File: src/rtl/combo_match_det.sv
// combo_match_det: registered, parametrised pattern/mask match detector.
// A match must hold for HOLD consecutive enabled samples before one hit
// pulse is raised. Reset defaults reproduce the legacy Y = ~A&B&C&~D gate.
// Optional saturating hit counter: define COMBO_MATCH_DET_CNT_EN.
module combo_match_det #(
    parameter int               WIDTH    = 4,
    parameter int               HOLD     = 3,
    parameter logic [WIDTH-1:0] PAT_RST  = 4'b0110,
    parameter logic [WIDTH-1:0] MASK_RST = 4'b1111,
    parameter int               CNT_W    = 8
) (
    input  logic             clk,
    input  logic             rst_n,
    input  logic             en,
    input  logic [WIDTH-1:0] din,
    input  logic             load,
    input  logic [WIDTH-1:0] pat_in,
    input  logic [WIDTH-1:0] mask_in,
    output logic             y,
    output logic             hit,
    output logic             locked,
    output logic [CNT_W-1:0] hit_count
);

    localparam int               RUN_W  = $clog2(HOLD + 1);
    localparam logic [RUN_W-1:0] HOLD_V = RUN_W'(HOLD);

    typedef enum logic [1:0] {IDLE, TRACK, LOCK} state_t;

    state_t           state, state_nxt;
    logic [RUN_W-1:0] run, run_nxt;
    logic [WIDTH-1:0] pattern, mask;
    logic             raw;
    logic             hit_nxt;

    // Raw match: a bit can only veto the match where the care mask is set.
    assign raw    = &(~((din ^ pattern) & mask));
    assign locked = (state == LOCK);

    // State, run length, pattern/mask and registered outputs.
    always_ff @(posedge clk or negedge rst_n) begin
        if (!rst_n) begin
            state   <= IDLE;
            run     <= '0;
            pattern <= PAT_RST;
            mask    <= MASK_RST;
            y       <= 1'b0;
            hit     <= 1'b0;
        end else begin
            state <= state_nxt;
            run   <= run_nxt;
            hit   <= hit_nxt;
            // The sample on a load edge is still judged with the old pattern.
            if (en) begin
                y <= raw;
            end
            if (load) begin
                pattern <= pat_in;
                mask    <= mask_in;
            end
        end
    end

    // Next-state logic; en=0 cycles leave the run and state untouched.
    always_comb begin
        state_nxt = state;
        run_nxt   = run;
        hit_nxt   = 1'b0;
        if (load) begin
            state_nxt = IDLE;
            run_nxt   = '0;
        end else if (en) begin
            case (state)
                IDLE: begin
                    if (raw) begin
                        if (HOLD == 1) begin
                            state_nxt = LOCK;
                            run_nxt   = HOLD_V;
                            hit_nxt   = 1'b1;
                        end else begin
                            state_nxt = TRACK;
                            run_nxt   = RUN_W'(1);
                        end
                    end
                end
                TRACK: begin
                    if (!raw) begin
                        state_nxt = IDLE;
                        run_nxt   = '0;
                    end else if (run + RUN_W'(1) == HOLD_V) begin
                        state_nxt = LOCK;
                        run_nxt   = HOLD_V;
                        hit_nxt   = 1'b1;
                    end else begin
                        run_nxt = run + RUN_W'(1);
                    end
                end
                LOCK: begin
                    // A continuous match stays here without re-firing.
                    if (!raw) begin
                        state_nxt = IDLE;
                        run_nxt   = '0;
                    end
                end
                default: begin
                    state_nxt = IDLE;
                    run_nxt   = '0;
                end
            endcase
        end
    end

`ifdef COMBO_MATCH_DET_CNT_EN
    logic [CNT_W-1:0] cnt;

    // Saturating hit counter, cleared only by rst_n.
    always_ff @(posedge clk or negedge rst_n) begin
        if (!rst_n) begin
            cnt <= '0;
        end else if (hit_nxt && (cnt != {CNT_W{1'b1}})) begin
            cnt <= cnt + CNT_W'(1);
        end
    end

    assign hit_count = cnt;
`else
    assign hit_count = '0;
`endif

endmodule

File: config.mk
export PLATFORM = ihp-sg13g2
export DESIGN_NAME = combo_match_det
export DESIGN_NICKNAME = d
export VERILOG_FILES = /design/src/rtl/combo_match_det.sv
export SDC_FILE = /design/constraint.sdc
export NUM_CORES = 1
export LEC_CHECK = 0
export CORE_AREA = 18 18 81 84
export DETAILED_ROUTE_END_ITERATION = 8
export DIE_AREA = 0 0 99 102
export DONT_BUFFER_PORTS = 1
export HOLD_SLACK_MARGIN = 0.05
export SLEW_MARGIN = 20
export SYNTH_ARGS = -nofsm -noshare
export SYNTH_HDL_FRONTEND = slang
export SYNTH_SLANG_ARGS = --single-unit
export TNS_END_PERCENT = 1
File: constraint.sdc
create_clock -name clk -period 1.46 [get_ports clk]
set_input_delay 0.073 -clock clk [delete_from_list [all_inputs] [get_ports clk]]
set_output_delay 0.073 -clock clk [all_outputs]
set_load 0.005 [all_outputs]
## Word-level counts from Yosys, hierarchy flattened

Cells that the tools add are included.

| storage, ports and cells | value |
|---|---|
| flip-flop bits (word level) | 14 |
| word-level logic and storage cells | 38 |
| ROM bits | 0 |
| latch bits | 0 |
| output and inout port bits | 11 |
| memory bits (writable) | 0 |
| input bits | 16 |
| memories | 0 |

| operators by class | value |
|---|---|
| shifts and indexed selects | 0 |
| $lt $le $gt $ge | 0 |
| div/mod/pow operators | 0 |
| reduce and logical (&&, ||, !) cells | 5 |
| add/subtract/negate cells | 1 |
| equal/unequal tests | 6 |
| bitwise gates (word level) | 3 |
| multiplexer cells | 17 |
| $mul | 0 |

Operators by type and width:

| cell | count |
|---|---|
| $mux W2 | 10 |
| $pmux W2 S3 | 2 |
| $reduce_and A4 Y1 | 2 |
| $ne A3 B3 Y1 const B | 2 |
| $mux W1 | 5 |
| $and A4 B4 Y4 | 1 |
| $eq A2 B2 Y1 const B | 2 |
| $ne A4 B4 Y1 const B | 1 |
| $not A4 Y4 | 1 |
| $xor A4 B4 Y4 | 1 |
| $reduce_and A3 Y1 | 1 |
| $add A2 B1 Y2 const B | 1 |
| $eq A2 B1 Y1 const B | 1 |
| $logic_not A2 Y1 | 1 |
| $reduce_bool A2 Y1 | 1 |

## Logic depth before layout (Yosys ltp)

Gate-level depths: netlist (run 1).

| depth | value |
|---|---|
| depth after elaboration | 8 |
| depth in mapped cells | 5 |
| gate-level depth less buffers | 5 |

## Worst setup path before layout (run 1)

No wires, ideal clock.

| path | value |
|---|---|
| path type | register to register |
| from | reg pattern[1] |
| to | reg run[1] |
| period minus slack after synthesis | 961 ps |
| arrival | 842 ps |
| stages on the path, launching flop included | 6 |
| setup slack | 499 ps |
| required time | 1,341 ps |
| path through | dfrbpq_1 xor2_1 nor2_1 nor4_2 mux2_1 or2_1 |

| between the ends | value |
|---|---|
| word-level cells in the longest chain between the ends | 8 |
| elaborated cells between the ends (all ways) | 11 |

Ends and longest elaborated chain:

| item | line | text |
|---|---|---|
| start: declaration | 32 | `logic [WIDTH-1:0] pattern, mask;` |
| start signal: assignment | 58 | `pattern <= pat_in;` |
| $xor A4 B4 Y4 * | 37 | `assign raw = &(~((din ^ pattern) & mask));` |
| $and A4 B4 Y4 * | 37 |  |
| $not A4 Y4 * | 37 |  |
| $reduce_and A4 Y1 * | 37 |  |
| $mux W2 | 87 | `if (!raw) begin` |
| $pmux W2 S3 | 73 | `case (state)` |
| $mux W2 | 72 | `end else if (en) begin` |
| $mux W2 | 69 | `if (load) begin` |
| end signal: assignment | 51 | `run <= run_nxt;` |
| end: declaration | 31 | `logic [RUN_W-1:0] run, run_nxt;` |

Every way passes the cells marked *; elsewhere a longest branch is shown, timed or not. The select of a mux whose other input is x is not followed.
A chain may end at the register's enable or synchronous reset.

## Worst setup path after layout (run 1)

| path | value |
|---|---|
| from | reg pattern[1] |
| to | reg state[1] |

| between the ends | value |
|---|---|
| word-level cells in the longest chain between the ends | 8 |
| elaborated cells between the ends (all ways) | 12 |

Ends and longest elaborated chain:

| item | line | text |
|---|---|---|
| $xor A4 B4 Y4 * | 37 |  |
| $and A4 B4 Y4 * | 37 |  |
| $not A4 Y4 * | 37 |  |
| $reduce_and A4 Y1 * | 37 |  |
| $mux W2 | 87 |  |
| $pmux W2 S3 | 73 |  |
| $mux W2 | 72 |  |
| $mux W2 | 69 |  |
| end signal: assignment | 50 | `state <= state_nxt;` |
| end: declaration | 30 | `state_t state, state_nxt;` |

Marked as above.

==> impl_metrics.toml, run 1 <==
[cts]
ctsResizeCount = 0
clk_path_buf_depth = 2
clock-sinks = 14
cts_tree = "built"
clkTransAtPathRegs_ns = 0.08
clk_latency_ns = 0.17
cts_root_buffer = "buf_2"
cts_buffers = 3
cts_max_level = 1

[pwr]
clkPwrFrac = 0.153
switching_share = 0.1724
vdd.ir_drop.worst_mv = 3.438
internal_power_mw = 0.6351
pwr-share-comb = 0.115
finalPower_mw = 0.7676
leakage_nw = 161.3
seq_power_share = 0.732
power_switching_mw = 0.1324
p_per_area_nw_per_um2 = 494.2

[timing]
min_period_over_period = 0.9124
drv_slew = 0
fin_crit_ns = 1.332
fin_skew_ns = 0.0004032
drv_fanout = 0
tns_ns = 0
finalHoldViolCount = 0
fin_ws_ns = 0.1279
rsz0062_at_grt = "false"
setup_viol = 0
clock.fmax_mhz = 750.7
tightest_slew_ns = 0.2841
slew_headroom = 0.8867

[setup_path]
critical_path.top_delay_family = "buffers and inverters"
worst_ep_arrival_time_ns = 1.40
cp.buffers_inverters = 1
start_kind = "register"
critPathKind = "reg2reg"
cp_slowest_cell = "dlygate4sd3_1"
cp.required_ns = 1.53
cp-end-kind = "register"
cp_max_fo = 6
critPathMaxStageDelay_ns = 0.38
path_cells = "xor2_1 > nor2_1 > nor4_2 > o21ai_1 > a21oi_1 > dlygate4sd3_1"

[logic_synthesis]
synth_top_cell_by_area = "dfrbpq_1"
synth-main-ff-cell = "dfrbpq_1"
yosys_warnings = 1
syn_avg_cell_area_sq_um = 16.75
synthTopCellsByArea = "dfrbpq_1 53%, nor2_1 7.2%, a21oi_1 5.6%"
syn_area_sq_um = 1306
synthTopCellsByCount = "14 x dfrbpq_1, 13 x nor2_1, 10 x buf_1"
synth_seq_cells = 14
synth.most_common_cell = "dfrbpq_1"
postSynthCellCount = 78
synth_cell_types = 20
synth_top_area_frac = 0.5250
synth_seq_area_share = 0.5250

[floorplan]
initial_core_util = 0.3258
pin_count = 27
die_w_um = 99
die_y_um = 102
rows = 17
die-area_sq_um = 10100
tap-cell-count = 0
core_sq_um = 4010

[global_routing]
grt_pass1_vias = 550
grt_pass1_wl_um = 3657
grt_usage = 0.03463
grt_overflow_total = 0
antenna_found_initial = 0
grt_max_degree = 19

[detailed_routing]
ant_nets = 0
drc_errors = 0
detail_route.wl_per_cell_um = 25.81
vias = 550
firstDrtPassIters = 2
via_per_inst = 5.789
dr.first_iter.drc_count = 39
drt_wl_total_um = 2452

[finish]
final_nets = 113
diodes = 0
drive_above_1_share = 0.07368
fillerInstances = 251
syn_to_final_growth_pct = 18.89

[flow_run]
max_cap_violations = 0

[worst_hold_path]
hp-class = "in2reg"

[status]
outcome = "finished, final reports clean"

[placement]
portBuffers = 0
post-place-ws_ns = 0.4187
gp_congestion = 0.4773
hpwl_um = 1738
==> flip-flops by register name, summed over array words and instances (netlist names) <==
signal	cells
pattern	4
mask	4
state	2
run	2
hit	1
y	1
==> what timing repair did <==
action	4_1_cts	5_1_grt
setup buffers	0	0
endpoints found under the hold margin	28	1
hold buffers	12	1
==> power groups by stage <==
stage | clock network [mW] | logic [mW] | registers (mW)
after floorplan | 0 | 0.0574 | 0.568
after global placement | 0 | 0.0544 | 0.572
after detailed placement | 0 | 0.0552 | 0.573
after CTS | 0.124 | 0.0837 | 0.561
after global routing | 0.141 | 0.0982 | 0.562
final | 0.118 | 0.0882 | 0.562
==> cell families after synthesis <==
family,synth area share
buffers and inverters,0.06806
other,0.005556
and+or+nand+nor,0.1889
DFF,0.5250
AOI/OAI and AO/OA,0.1124
muxes,0.05556
xor gates and xnor gates,0.04445
==> per-stage QoR <==
stage | hold WS, ns | instances | instance area (sq um) | util
global placement | 0.1406 | 75 | 1285 | 0.3204
CTS | 0.05565 | 90 | 1508 | 0.3760
finish | 0.07682 | 95 | 1553 | 0.3873
global route | 0.05976 | 95 | 1553 | 0.3873
floorplan | 0.1451 | 85 | 1357 | -
detailed placement | 0.1394 | 75 | 1285 | 0.3204
==> cells in the final DEF (no fill, tap or decap) <==
master | Yosys | layout
a21oi_1 | 8 | 8
a21oi_2 | 1 | 1
a22oi_1 | 3 | 3
buf_1 | 10 | 4
buf_2 | 0 | 3
dfrbpq_1 | 14 | 14
dlygate4sd3_1 | 0 | 13
inv_1 | 3 | 3
mux2_1 | 4 | 4
nand2_1 | 2 | 2
nand2b_1 | 3 | 3
nand4_1 | 1 | 1
nor2_1 | 13 | 13
nor2_2 | 1 | 1
nor2b_1 | 3 | 3
nor3_1 | 1 | 1
nor4_2 | 2 | 2
o21ai_1 | 3 | 3
or2_1 | 1 | 1
tielo | 1 | 8
xnor2_1 | 2 | 2
xor2_1 | 2 | 2
==> path summary, 6_finish.rpt <==
path                                 start       end  slack (ns)  cells past startpoint
max in group asynchronous            rst_n   mask[0]        0.80                      2
worst max register to register  pattern[1]  state[1]        0.13                      6
worst min register to register     mask[1]   mask[1]        0.32                      2
min in group asynchronous            rst_n   mask[2]        0.59                      2
worst max-delay path            pattern[1]  state[1]        0.13                      6
worst min-delay path                    en  state[0]        0.08                      3
==> final cells by class <==
cell class              count  area [sq um]  share of cell area
inverters                   3         16.33             0.01051
tie cells                   8         58.06             0.03738
clock buffers               3         27.22             0.01752
multi-input cells          50         524.4              0.3376
repair buffers             17         241.3              0.1554
flip-flops and latches     14         685.8              0.4416
==> worst register-to-register path, delay by kind of cell (launching register included) <==
family                 cells  stage delay [ns]
XOR/XNOR                   1             0.11
buffers and inverters      1             0.38
flip-flops                 1             0.21
AO/OA/AOI/OAI              2             0.20
AND/OR/NAND/NOR            2             0.34
==> per-layer routing <==
| metal | vias to the layer above | wire length (um) | GRT usage |
|---|---|---|---|
| Metal5 | - | 0 | 0 |
| Metal4 | 0 | 53 | 0 |
| Metal3 | 8 | 1001 | 0.04794 |
| Metal2 | 251 | 1397 | 0.09544 |
| Metal1 | 291 | - | - |
(Power assumes the default switching activity.)
==> run 2, diff against run 1 <==
--- a/config.mk
+++ b/config.mk
@@ -5,11 +5,12 @@
 export SDC_FILE = /design/constraint.sdc
 export NUM_CORES = 1
 export LEC_CHECK = 0
-export CORE_AREA = 18 18 81 84
+export CORE_AREA = 17 17 80 83
 export DETAILED_ROUTE_END_ITERATION = 8
-export DIE_AREA = 0 0 99 102
+export DIE_AREA = 0 0 97 100
 export DONT_BUFFER_PORTS = 1
 export HOLD_SLACK_MARGIN = 0.05
+export REMOVE_ABC_BUFFERS = 1
 export SLEW_MARGIN = 20
 export SYNTH_ARGS = -nofsm -noshare
 export SYNTH_HDL_FRONTEND = slang
==> impl_metrics.toml, run 2 (synthesized netlist as in run 1, its figures left out) <==
[pwr]
pwr-share-comb = 0.114
switching_share = 0.1750
vdd.ir_drop.worst_mv = 2.425
clkPwrFrac = 0.156
seq_power_share = 0.730
leakage_nw = 145.1
power_switching_mw = 0.1344
p_per_area_nw_per_um2 = 499.7
internal_power_mw = 0.6333

[global_routing]
antenna_found_initial = 0
grt_max_degree = 19
grt_pass1_vias = 576
grt_overflow_total = 0
grt_pass1_wl_um = 3693
grt_usage = 0.03755

[detailed_routing]
wl_metal2_um = 1188
dr.first_iter.drc_count = 28
detail_route.wl_per_cell_um = 25.65
wl_metal4_um = 21
firstDrtPassIters = 4
via_per_inst = 5.468
ant_nets = 0
drt_wl_total_um = 2411
drc_errors = 0
vias = 514
dr_wl_metal3_um = 1201

[floorplan]
tap-cell-count = 0
die_y_um = 100
initial_core_util = 0.3462
pin_count = 27
rows = 16
core_sq_um = 3774
die-area_sq_um = 9700
die_w_um = 97

[timing]
clock.fmax_mhz = 769.7
drv_fanout = 0
tns_ns = 0
drv_slew = 0
fin_crit_ns = 1.299
min_period_over_period = 0.8899
setup_viol = 0
slew_headroom = 0.8933
rsz0062_at_grt = "false"
hold_ws_ns = 0.07462
fin_skew_ns = 0.004070
finalHoldViolCount = 0
tightest_slew_ns = 0.2675

[setup_path]
cp-startpoint = "pattern[1]"
start_kind = "register"
cp.required_ns = 1.53
cp-end-kind = "register"
cp_max_fo = 6
critPathKind = "reg2reg"
worst_ep_arrival_time_ns = 1.37
regToRegStartpoint = "pattern[1]"

[placement]
portBuffers = 0
hpwl_um = 1705
gp_congestion = 0.5073

[finish]
final_nets = 112
syn_to_final_growth_pct = 17.64
multi_input_area_sq_um = 524.4
mostFrequentLayoutCells = "14 x dfrbpq_1, 13 x nor2_1, 12 x dlygate4sd3_1, 8 x a21oi_1, 8 x tielo"
diodes = 0
final_common_cell = "dfrbpq_1"
top_regs = "mask: 4 flops, pattern: 4 flops"
fillerInstances = 245
regArea_sq_um = 685.8
drive_above_1_share = 0.07447

[cts]
clk_path_buf_depth = 2
cts_max_level = 1
cts_buffers = 3
cts_root_buffer = "buf_2"
ctsResizeCount = 0
clk_latency_ns = 0.18
clock-sinks = 14
cts_setup_buffers = 0
cts_tree = "built"
clkTransAtPathRegs_ns = 0.08

[worst_hold_path]
hp-class = "in2reg"
worstHoldStart = "en"

[flow_run]
max_cap_violations = 0

[status]
outcome = "finished, final reports clean"
[run 2: cell types whose count changed in the layout (fill, tap and decap cells not counted), sizes merged]
cell	change
dlygate4sd3	-1
[run 2: final cells by class]
class | count | area share
flip-flops and latches | 14 | 0.4463
repair buffers | 16 | 0.1464
inverters | 3 | 0.01063
clock buffers | 3 | 0.01771
tie cells | 8 | 0.03778
multi-input cells | 50 | 0.3412
[run 2: final timing paths]
path / to / slack, ns / depth (start not counted)
min in group asynchronous: y / 0.60 / 2
setup / recovery: state[1] / 0.16 / 6
setup reg to reg: state[1] / 0.16 / 6
max in group asynchronous: pattern[1] / 0.79 / 2
hold reg to reg: mask[1] / 0.32 / 2
hold / removal: state[0] / 0.07 / 3
[run 2: per-layer routing]
layer	vias to the layer above	track usage	share of wire
Metal1	288	-	-
Metal2	220	0.08578	0.49
Metal3	6	0.06684	0.50
Metal4	0	0	0.0087
Metal5	-	0	0
[run 2: through the flow]
step	total power [mW]	utilization	cells	setup slack, ns	cell area [sq um]
after floorplan	0.6168	-	75	0.4991	1285
after global placement	0.6267	0.3404	75	0.4314	1285
after detailed placement	0.6287	0.3404	75	0.4255	1285
after CTS	0.7681	0.3995	90	0.1561	1508
after global routing	0.8012	0.4072	94	0.07272	1537
final	0.7679	0.4072	94	0.1608	1537
[run 2: repair_timing]
action | CTS | global route
hold endpoints to repair | 28 | 0
setup endpoints to repair | 0 | 0
hold buffers | 12 | 0
[run 2: critical path, cell delays in order, from the launching register on]
cell           delay, ns
dfrbpq_1            0.22
xor2_1              0.11
nor2_1              0.05
nor4_2              0.26
o21ai_1             0.10
a21oi_1             0.08
dlygate4sd3_1       0.37
[run 2: power groups by stage]
| stage | Combinational [mW] | Sequential [mW] | Clock [mW] |
|---|---|---|---|
| floorplan | 0.0492 | 0.568 | 0 |
| finish | 0.0873 | 0.561 | 0.120 |
| global placement | 0.0547 | 0.572 | 0 |
| CTS | 0.0842 | 0.561 | 0.123 |
| detailed placement | 0.0560 | 0.573 | 0 |
| global route | 0.0972 | 0.562 | 0.142 |
